===== config.mk =====
export PLATFORM = asap7
export DESIGN_NAME = operand_bypass_net
export DESIGN_NICKNAME = d
export VERILOG_FILES = /design/src/rtl/operand_bypass_net.sv
export SDC_FILE = /design/constraint.sdc
export NUM_CORES = 1
export LEC_CHECK = 0
export BUFFER_PORTS_ARGS = -buffer_cell BUFx2_ASAP7_75t_R
export CAP_MARGIN = 20
export CORE_MARGIN = 2
export CORE_UTILIZATION = 54
export CORNER = WC
export CTS_CLUSTER_SIZE = 14
export DETAILED_ROUTE_END_ITERATION = 12
export PLACE_DENSITY = 0.9
export SLEW_MARGIN = 20
export SYNTH_ARGS = -nofsm -noshare
export SYNTH_HDL_FRONTEND = slang
export SYNTH_SLANG_ARGS = --single-unit

===== constraint.sdc =====
# times in ps, capacitances in fF
create_clock -name clk -period 770 [get_ports clk]
set_input_delay 115.5 -clock clk [delete_from_list [all_inputs] [get_ports clk]]
set_output_delay 115.5 -clock clk [all_outputs]
set_load 2 [all_outputs]

===== src/rtl/operand_bypass_net.sv =====
// Operand bypass and load-use hazard unit.
// Tracks in-flight register writers from EX through WB and resolves each read
// port to the youngest producer's result, or to the register file when no
// in-flight instruction writes that register.
module operand_bypass_net #(
    parameter int DATA_W   = 32,
    parameter int ADDR_W   = 5,
    parameter int NPORTS   = 2,
    parameter int DEPTH    = 3,
    parameter int LOAD_RDY = 1,
    parameter int CNT_W    = 16,
    localparam int SEL_W   = $clog2(DEPTH + 1)
) (
    input  logic                       clk,
    input  logic                       rst,
    input  logic                       issue_valid,
    input  logic                       issue_we,
    input  logic [ADDR_W-1:0]          issue_waddr,
    input  logic                       issue_load,
    input  logic                       flush,
    input  logic [NPORTS*ADDR_W-1:0]   rd_addr,
    input  logic [NPORTS*DATA_W-1:0]   rf_data,
    input  logic [DEPTH*DATA_W-1:0]    stage_data,
    output logic [NPORTS*DATA_W-1:0]   op_data,
    output logic [NPORTS*SEL_W-1:0]    fwd_sel,
    output logic                       stall,
    output logic [CNT_W-1:0]           stall_count
);

    // Tag pipeline: index 0 is the instruction now in EX.
    logic [DEPTH-1:0]  valid_q, valid_d;
    logic [DEPTH-1:0]  load_q, load_d;
    logic [ADDR_W-1:0] waddr_q [DEPTH];
    logic [ADDR_W-1:0] waddr_d [DEPTH];
    logic [CNT_W-1:0]  cnt_q, cnt_d;
    logic [NPORTS-1:0] port_haz;

    // A stalled or flushed ID instruction enters EX as a bubble; older entries
    // always advance because they are already committed.
    always_comb begin
        valid_d[0] = issue_valid & issue_we & (issue_waddr != '0) & ~stall & ~flush;
        load_d[0]  = issue_load;
        waddr_d[0] = issue_waddr;
        for (int i = 1; i < DEPTH; i++) begin
            valid_d[i] = valid_q[i-1];
            load_d[i]  = load_q[i-1];
            waddr_d[i] = waddr_q[i-1];
        end
    end

    // Per-port producer match; the youngest matching entry wins.
    generate
        for (genvar gi = 0; gi < NPORTS; gi++) begin : g_port
            logic [ADDR_W-1:0] addr;
            logic              hit;
            logic              hit_haz;
            logic [SEL_W-1:0]  hit_sel;
            logic [DATA_W-1:0] hit_data;
            logic [DATA_W-1:0] op_val;
            logic [SEL_W-1:0]  sel_val;

            assign addr = rd_addr[gi*ADDR_W +: ADDR_W];

            // Scan oldest to youngest so the lowest matching index is kept last.
            always_comb begin
                hit      = 1'b0;
                hit_haz  = 1'b0;
                hit_sel  = '0;
                hit_data = '0;
                for (int i = DEPTH - 1; i >= 0; i--) begin
                    if (valid_q[i] && (waddr_q[i] == addr) && (addr != '0)) begin
                        hit      = 1'b1;
                        hit_haz  = load_q[i] && (i < LOAD_RDY);
                        hit_sel  = SEL_W'(i + 1);
                        hit_data = stage_data[i*DATA_W +: DATA_W];
                    end
                end
            end

            // r0 reads as zero; an unready load falls back to the register file
            // since the value is discarded while stalled anyway.
            always_comb begin
                op_val  = rf_data[gi*DATA_W +: DATA_W];
                sel_val = '0;
                if (addr == '0) begin
                    op_val = '0;
                end else if (hit && !hit_haz) begin
                    op_val  = hit_data;
                    sel_val = hit_sel;
                end
            end

            assign op_data[gi*DATA_W +: DATA_W] = op_val;
            assign fwd_sel[gi*SEL_W +: SEL_W]   = sel_val;
            assign port_haz[gi]                 = hit && hit_haz;
        end
    endgenerate

    assign stall = issue_valid & ~flush & (|port_haz);

    // Saturating stall counter; holds at all-ones instead of wrapping.
    always_comb begin
        cnt_d = cnt_q;
        if (stall && (cnt_q != '1)) begin
            cnt_d = cnt_q + 1'b1;
        end
    end

    assign stall_count = cnt_q;

    // Tag and counter state registers; only valid bits need clearing.
    always_ff @(posedge clk) begin
        if (rst) begin
            valid_q <= '0;
            cnt_q   <= '0;
        end else begin
            valid_q <= valid_d;
            cnt_q   <= cnt_d;
        end
        load_q  <= load_d;
        waddr_q <= waddr_d;
    end

endmodule


==> results of run 1 <==
synthesized netlist by cell type (11+ instances only):
library cell	number	area, um^2
AND3x1	55	4.81
AO21x1	26	2.27
AO221x1	39	5.69
AOI21x1	93	10.8
AOI22x1	24	3.50
BUFx2	39	2.84
BUFx3	12	1.05
DFFHQNx1	35	10.2
INVx1	99	4.33
NAND2x1	51	4.46
OR3x1	73	6.39
OR4x1	11	1.12
XOR2x2	25	4.01
sequential cells by signal (all words and copies together) (netlist names):
register / cells
valid_q: 3
waddr_q: 5
waddr_d: 10
load_q: 1
stall_count: 16
worst paths after layout:
| path | startpoint | endpoint | slack [ps] | cells after the start |
|---|---|---|---|---|
| setup / recovery | waddr_d[8] | op_data[31] | 36 | 7 |
| hold / removal | issue_load | load_q[0] | 34 | 1 |
| setup reg to reg | waddr_d[8] | stall_count[5] | 272 | 6 |
| hold reg to reg | waddr_d[6] | waddr_d[1] | 83 | 1 |
logic make-up (layout without fill, tap and decap cells):
group / after synthesis / after routing / synth area share [%]
AOI/OAI and AO/OA: 206 / 206 / 34.9
and+or+nand+nor: 245 / 245 / 31.4
DFF: 35 / 35 / 14.0
xor gates and xnor gates: 32 / 32 / 7.06
buffers and inverters: 158 / 408 / 12.6
cell type report:
| type | count | area [um^2] |
|---|---|---|
| Multi-Input combinational cell | 483 | 53.5 |
| Fill cell | 710 | 37.3 |
| Timing Repair Buffer | 300 | 22.5 |
| Sequential cell | 35 | 10.2 |
| Inverter | 100 | 4.39 |
| Tap cell | 84 | 2.45 |
| Clock buffer | 6 | 0.583 |
| Clock inverter | 2 | 0.146 |
stage by stage:
stage | hold slack [ps] | cells | instance area, um^2
after floorplan | 82.0 | 676 | 72.9
after global placement | 85.8 | 1002 | 93.0
after detailed placement | 85.8 | 1002 | 93.0
after CTS | 34.2 | 1010 | 93.7
after global routing | 32.0 | 1010 | 93.8
final | 34.0 | 1010 | 93.8
metal layers:
| layer | up-vias | global-route usage, % | part of all wire (%) | wire length, um |
|---|---|---|---|---|
| M7 | - | 0 | 0 | 0 |
| M6 | 0 | 0 | 0 | 0 |
| M5 | 0 | 6.05 | 9.2 | 231 |
| M4 | 183 | 4.82 | 15 | 388 |
| M3 | 703 | 22.1 | 43 | 1090 |
| M2 | 3826 | 24.8 | 32 | 809 |
| M1 | 2892 | - | - | - |
power by group through the flow:
stage	Sequential [mW]	Combinational [mW]	Clock, mW
final	0.0438	0.0478	0.0254
after global routing	0.0439	0.0497	0.0266
after floorplan	0.0451	0.0254	0
after global placement	0.0453	0.0471	0
after CTS	0.0438	0.0478	0.0255
after detailed placement	0.0453	0.0476	0
what timing repair did:
item | CTS | global route
hold buffers | 0 | 0
endpoints found under the setup margin | 0 | 11
hold endpoints to repair | 0 | 0
resized for setup | 0 | 3
==> results.toml, run 1 <==
[setup_path]
critPathKind = "flip-flop to output port"
crit_fanout = 19
path_buf_inv = 2
slowest_stage = "DFFHQNx1"
crit_required_ps = 655
end_kind = "output port"
arrival_ps = 619
crit_path_cell_trace = "XOR2x2, AND5x2, AND2x4, OA31x2, BUFx3, AO21x1, BUFx2"
critical_path.top_delay_family = "simple AND/OR/NAND/NOR gates"
cpPeakStageDelay_ps = 99
startpoint_type = "flip-flop"

[timing]
finalWorstSetupSlack_ps = 35.6
clock.fmax_mhz = 1360
layout_min_cycle_time_ps = 734
worst_pin_slew_ps = 174
maxSlewHeadroom_pct = 45.6
period_share_pct = 95.4
finalSetupViolations = 0
finClkSkew_ps = 5.24
grt_setup_unrepaired = "false"
tns_ps = 0
maxSlewViolCount = 0
hold_viol = 0

[place]
io_buffers = 265
dp_hpwl_um = 2110
gp_congestion = 0.605
dpl_worst_slack_ps = 48.9

[synthesis]
syn_inst = 676
syn_nets = 857
ys_warn_count = 1
synthFlopType = "DFFHQNx1"
syn_area_per_cell_um2 = 0.108
ys_seq_area_share_pct = 14.0
ys_ff_latch = 35
synthArstFlopShare_pct = 0
ys_types = 38
synth_area_um2 = 72.9

[detailed_routing]
drt_iter0_markers = 246
drt_wl_total_um = 2520
drc = 0
first_pass_iters = 4
detail_route.wl_per_cell_um = 2.49
vias = 7604
ant_nets = 0
vias_per_cell = 7.53

[power]
power_frac_comb_pct = 40.9
p_switching_mw = 0.0373
swShare_pct = 31.9
clkPwrFrac_pct = 21.7
peakVddDrop_v = 0.000621
sequentialPowerShare_pct = 37.4
p_leak_nw = 1190
p_total_mw = 0.117
intPower_mw = 0.0784
power.density_mw_per_mm2 = 1250

[clock_network]
h-tree-depth = 2
cts_setup_buffers = 0
tritoncts = "done"
path_clk_slew_ps = 35
clk_latency_ps = 81
cts_made_buffers = 5
cts_root_buffer = "BUFx4"
clk_path_buf_depth = 2
clock-sinks = 35

[finish]
area_delta_synth_final_pct = 28.6
nets = 1106
drive_above_1_share_pct = 41.0
fin_util_pct = 71.6
layout_common_cells = "288 x BUFx2, 99 x INVx1, 93 x AOI21x1"
diodes = 0
final_common_cell = "BUFx2"

[floorplan]
dieWidth_um = 15.6
io_pins = 266
dieArea_um2 = 244
die_h_um = 15.6
initial_core_util_pct = 55.6
core.rowCount = 42
core_area_um2 = 131

[global_route]
grt_pass1_wl_um = 3720
grt_max_degree = 50
grt_overflow_total = 0
grt_pass1_vias = 6857
grt_usage_pct = 11.8

[run_status]
outcome = "complete, no violations"

[run]
drv_cap = 0

[hold_path]
hold_path.class = "input pin to flip-flop"
(Power assumes the default switching activity.)
==> inputs of run 2 (changes only) <==
--- a/config.mk
+++ b/config.mk
@@ -8,11 +8,11 @@
 export BUFFER_PORTS_ARGS = -buffer_cell BUFx2_ASAP7_75t_R
 export CAP_MARGIN = 20
 export CORE_MARGIN = 2
-export CORE_UTILIZATION = 54
+export CORE_UTILIZATION = 40
 export CORNER = WC
 export CTS_CLUSTER_SIZE = 14
 export DETAILED_ROUTE_END_ITERATION = 12
-export PLACE_DENSITY = 0.9
+export PLACE_DENSITY = 0.7
 export SLEW_MARGIN = 20
 export SYNTH_ARGS = -nofsm -noshare
 export SYNTH_HDL_FRONTEND = slang
==> run 2 against run 1 <==
Net effect: clock power increased by 14%; non-clock buffer count decreased by 16; maximum frequency decreased by 0.47%; register-to-register slack got worse by 3 ps; setup slack got worse by 3.4 ps; first-iteration DRC count decreased by 42%; cell count decreased by 0.30%; sequential share of layout area increased by 0.082 points; core utilization decreased by 19 points; combinational power about the same; highest routed layer is now M7.
==> results.toml, run 2 (synthesized netlist as in run 1, its figures left out) <==
[run_status]
outcome = "complete, no violations"

[clock_network]
ctsHoldBuffers = 0
clock-sinks = 35
cts_root_buffer = "BUFx4"
path_clk_slew_ps = 32
cts_made_buffers = 5
clk_latency_ps = 79
tritoncts = "done"
clk_path_buf_depth = 2
post_cts_resized = 0
h-tree-depth = 2
cts_setup_buffers = 0

[setup_path]
cpPeakStageDelay_ps = 100
end_kind = "output port"
startpoint_type = "flip-flop"
crit_path_cell_trace = "XOR2x2, AND5x2, AND2x4, BUFx5, AOI21x1, AOI22x1, AO21x1, BUFx2"
path_buf_inv = 2
crit_required_ps = 655
arrival_ps = 622
critPathKind = "flip-flop to output port"
slowest_stage = "DFFHQNx1"
critical_path.top_delay_family = "simple AND/OR/NAND/NOR gates"
crit_fanout = 31

[power]
power.density_mw_per_mm2 = 1290
intPower_mw = 0.0827
power_frac_comb_pct = 39.5
swShare_pct = 30.2
p_leak_nw = 1150
p_switching_mw = 0.0364
sequentialPowerShare_pct = 36.4
peakVddDrop_v = 0.000640
p_total_mw = 0.120
clkPwrFrac_pct = 24.0

[finish]
area_delta_synth_final_pct = 27.7
nets = 1090
regArea_um2 = 10.2
largest_reg_flops = 16
drive_above_1_share_pct = 39.8
final_common_cell = "BUFx2"
diodes = 0
multi_input_area_um2 = 53.5
fin_util_pct = 52.3
fillers = 1088
layout_common_cells = "273 x BUFx2, 99 x INVx1, 93 x AOI21x1"
design_area_um2 = 93.1

[timing]
period_share_pct = 95.8
maxSlewHeadroom_pct = 50.7
hold_viol = 0
finalSetupViolations = 0
layout_min_cycle_time_ps = 738
worst_pin_slew_ps = 158
grt_setup_unrepaired = "false"
whs_ps = 36.1
clock.fmax_mhz = 1360
tns_ps = 0
finClkSkew_ps = 4.11
maxSlewViolCount = 0

[detailed_routing]
first_pass_iters = 4
drt_wl_total_um = 2600
drt_iter0_markers = 142
drc = 0
vias_per_cell = 7.28
vias = 7328
top_layer = "M7"
detail_route.wl_per_cell_um = 2.58
ant_nets = 0
m3WireLength_um = 1090
wl_m2_um = 881
dr_wl_m4_um = 354

[global_route]
grt_max_degree = 53
grt_usage_pct = 9.76
grt_pass1_wl_um = 3790
grt_overflow_total = 0
grt_pass1_vias = 6723

[place]
gp_congestion = 0.579
dp_hpwl_um = 2110
dpl-instance-area_um2 = 92.2
io_buffers = 265

[floorplan]
dieArea_um2 = 306
initial_core_util_pct = 41.0
die_h_um = 17.5
dieWidth_um = 17.5
core.rowCount = 49
core_area_um2 = 178
io_pins = 266

[run]
drv_cap = 0

[hold_path]
hold_path.class = "input pin to flip-flop"
==> run 2: area by class of cell <==
| cell class | instances | share of cell area [%] |
|---|---|---|
| Multi-Input combinational cell | 483 | 57.5 |
| Timing Repair Buffer | 284 | 22.9 |
| Sequential cell | 35 | 11.0 |
| Inverter | 100 | 4.71 |
| Tap cell | 98 | 3.07 |
| Clock buffer | 7 | 0.893 |
==> run 2: final timing paths <==
| check | from | to | slack, ps | cells after the start |
|---|---|---|---|---|
| max | waddr_d[8] | op_data[13] | 32 | 8 |
| min reg2reg | valid_q[0] | valid_q[1] | 86 | 1 |
| min | issue_load | load_q[0] | 36 | 1 |
| max reg2reg | waddr_d[8] | stall_count[5] | 269 | 6 |
==> run 2: power by group through the flow <==
stage	clock (mW)	sequential, mW	combinational, mW
2_1_floorplan	0	0.0451	0.0254
3_3_place_gp	0	0.0453	0.0474
3_5_place_dp	0	0.0454	0.0477
4_1_cts	0.0296	0.0438	0.0478
5_1_grt	0.0308	0.0439	0.0498
6_report	0.0289	0.0438	0.0475
==> run 2: layer usage <==
layer | vias up | global-route usage (%)
M3 | 562 | 17.8
M2 | 3718 | 20.9
M7 | - | 0.150
M4 | 186 | 3.70
M5 | 2 | 5.48
M6 | 2 | 0.0203
M1 | 2858 | -
==> run 2: stage by stage <==
step	setup WS, ps	instances
after floorplan	180	676
after global placement	68.9	1000
after detailed placement	66.7	1000
after CTS	33.5	1007
after global routing	11.1	1007
final	32.2	1007
==> inputs of run 3 (changes only) <==
--- a/config.mk
+++ b/config.mk
@@ -13,6 +13,7 @@
 export CTS_CLUSTER_SIZE = 14
 export DETAILED_ROUTE_END_ITERATION = 12
 export PLACE_DENSITY = 0.7
+export RECOVER_POWER = 50
 export SLEW_MARGIN = 20
 export SYNTH_ARGS = -nofsm -noshare
 export SYNTH_HDL_FRONTEND = slang
==> constraint.sdc (replaced) <==
# times in ps, capacitances in fF
create_clock -name clk -period 770 [get_ports clk]
set_input_delay 38.5 -clock clk [delete_from_list [all_inputs] [get_ports clk]]
set_output_delay 38.5 -clock clk [all_outputs]
set_load 2 [all_outputs]
==> run 3 against run 2 <==
Net effect: setup slack gained 16 ps; non-clock buffer count is 10 higher; register-to-register slack is essentially flat; critical endpoint is now op_data[60]; sequential power about the same; first-iteration DRC count increased by 21%; core utilization increased by 0.39 points; wire length shrank 1.1%; count of clock-buffer cells in the layout unchanged; combinational power increased by 1%.
==> results.toml, run 3 (synthesized netlist as in run 1, its figures left out) <==
[run_status]
outcome = "complete, no violations"

[detailed_routing]
dr_wl_m4_um = 352
drt_wl_total_um = 2580
detail_route.wl_per_cell_um = 2.53
drt_iter0_markers = 172
vias = 7519
ant_nets = 0
top_layer = "M5"
m3WireLength_um = 1100
vias_per_cell = 7.39
wl_m2_um = 882
drc = 0
first_pass_iters = 4

[finish]
final_common_cell = "BUFx2"
fin_util_pct = 52.7
layout_common_cells = "284 x BUFx2, 99 x INVx1, 93 x AOI21x1"
nets = 1100
stdcell_count = 1018
largest_reg_flops = 16
area_delta_synth_final_pct = 28.6
design_area_um2 = 93.8
drive_above_1_share_pct = 40.3
diodes = 0

[setup_path]
arrival_ps = 683
crit_path_cell_trace = "XOR2x2, AND5x1, AND2x2, BUFx2, AOI21x1, AO221x1, AOI21x1, BUFx2"
critical_path.top_delay_family = "simple AND/OR/NAND/NOR gates"
critPathKind = "flip-flop to output port"
end_kind = "output port"
cpPeakStageDelay_ps = 122
crit_fanout = 27
startpoint_type = "flip-flop"
crit_start = "waddr_d[9]"
crit_required_ps = 732
r2r-start = "waddr_d[9]"
slowest_stage = "AND2x2"
path_buf_inv = 2

[clock_network]
cts_made_buffers = 5
path_clk_slew_ps = 33
clk_path_buf_depth = 2
h-tree-depth = 2
cts_setup_buffers = 0
cts_root_buffer = "BUFx4"
tritoncts = "done"
clock-sinks = 35
clk_latency_ps = 80

[global_route]
grt_overflow_total = 0
grt_max_degree = 57
grt_pass1_wl_um = 3750
grt_pass1_vias = 6677
grt_usage_pct = 9.59

[timing]
whs_ps = 8.02
tns_ps = 0
maxSlewHeadroom_pct = 34.6
finClkSkew_ps = 4.69
maxSlewViolCount = 0
hold_viol = 0
layout_min_cycle_time_ps = 722
grt_setup_unrepaired = "false"
period_share_pct = 93.7
finalSetupViolations = 0
clock.fmax_mhz = 1390
worst_pin_slew_ps = 209
finalWorstSetupSlack_ps = 48.2

[hold_path]
worstHoldStart = "rst"
hold_path.class = "input pin to flip-flop"

[run]
drv_cap = 0

[floorplan]
core.rowCount = 49
io_pins = 266
dieArea_um2 = 306
dieWidth_um = 17.5
die_h_um = 17.5
initial_core_util_pct = 41.0
core_area_um2 = 178

[place]
dpl_worst_slack_ps = 152
dpl.cell_count = 995
io_buffers = 265
dp_hpwl_um = 2070
dpl-instance-area_um2 = 91.6
gp_congestion = 0.583

[power]
p_leak_nw = 1170
power.density_mw_per_mm2 = 1300
p_total_mw = 0.122
peakVddDrop_v = 0.000647
[run 3: cell types whose count changed in the layout (fill, tap and decap cells not counted), sizes merged]
cell  delta
BUF     +10
INV      +1
[run 3: what timing repair did]
item | 4_1_cts | 5_1_grt
endpoints found under the hold margin | 11 | 0
hold buffers | 13 | 0
resized for setup | 0 | 0
setup endpoints to repair | 0 | 0
[run 3: path summary, 6_finish.rpt]
path | slack [ps] | to | cells past startpoint
max | 48 | op_data[60] | 8
min | 8 | stall_count[13] | 3
max reg2reg | 268 | stall_count[5] | 6
min reg2reg | 82 | waddr_q[3] | 1
[run 3: metal layers]
metal / up-vias / global-route usage, %
M7: - / 0
M3: 616 / 17.6
M4: 171 / 3.61
M2: 3853 / 20.9
M1: 2879 / -
M6: 0 / 0
M5: 0 / 4.94
[run 3: cell type report]
class	instances	area, um^2
tap	98	2.86
fill	1070	84.1
sequential	35	10.2
multi-input combinational	483	53.3
clock buffer	7	0.831
clock inverter	1	0.0729
inverter	100	4.39
timing repair buffer	294	22.1
[run 3: power by group]
group | internal [mW] | switching [mW] | leakage (nW)
combinational | 0.0256 | 0.0215 | 1050
clock | 0.0157 | 0.0142 | 15.4
sequential | 0.0424 | 0.00121 | 98.0
[run 3: tightest hold or removal path: stages]
cell     delay (ps)
BUFx2            20
BUFx2            36
AOI21x1          16
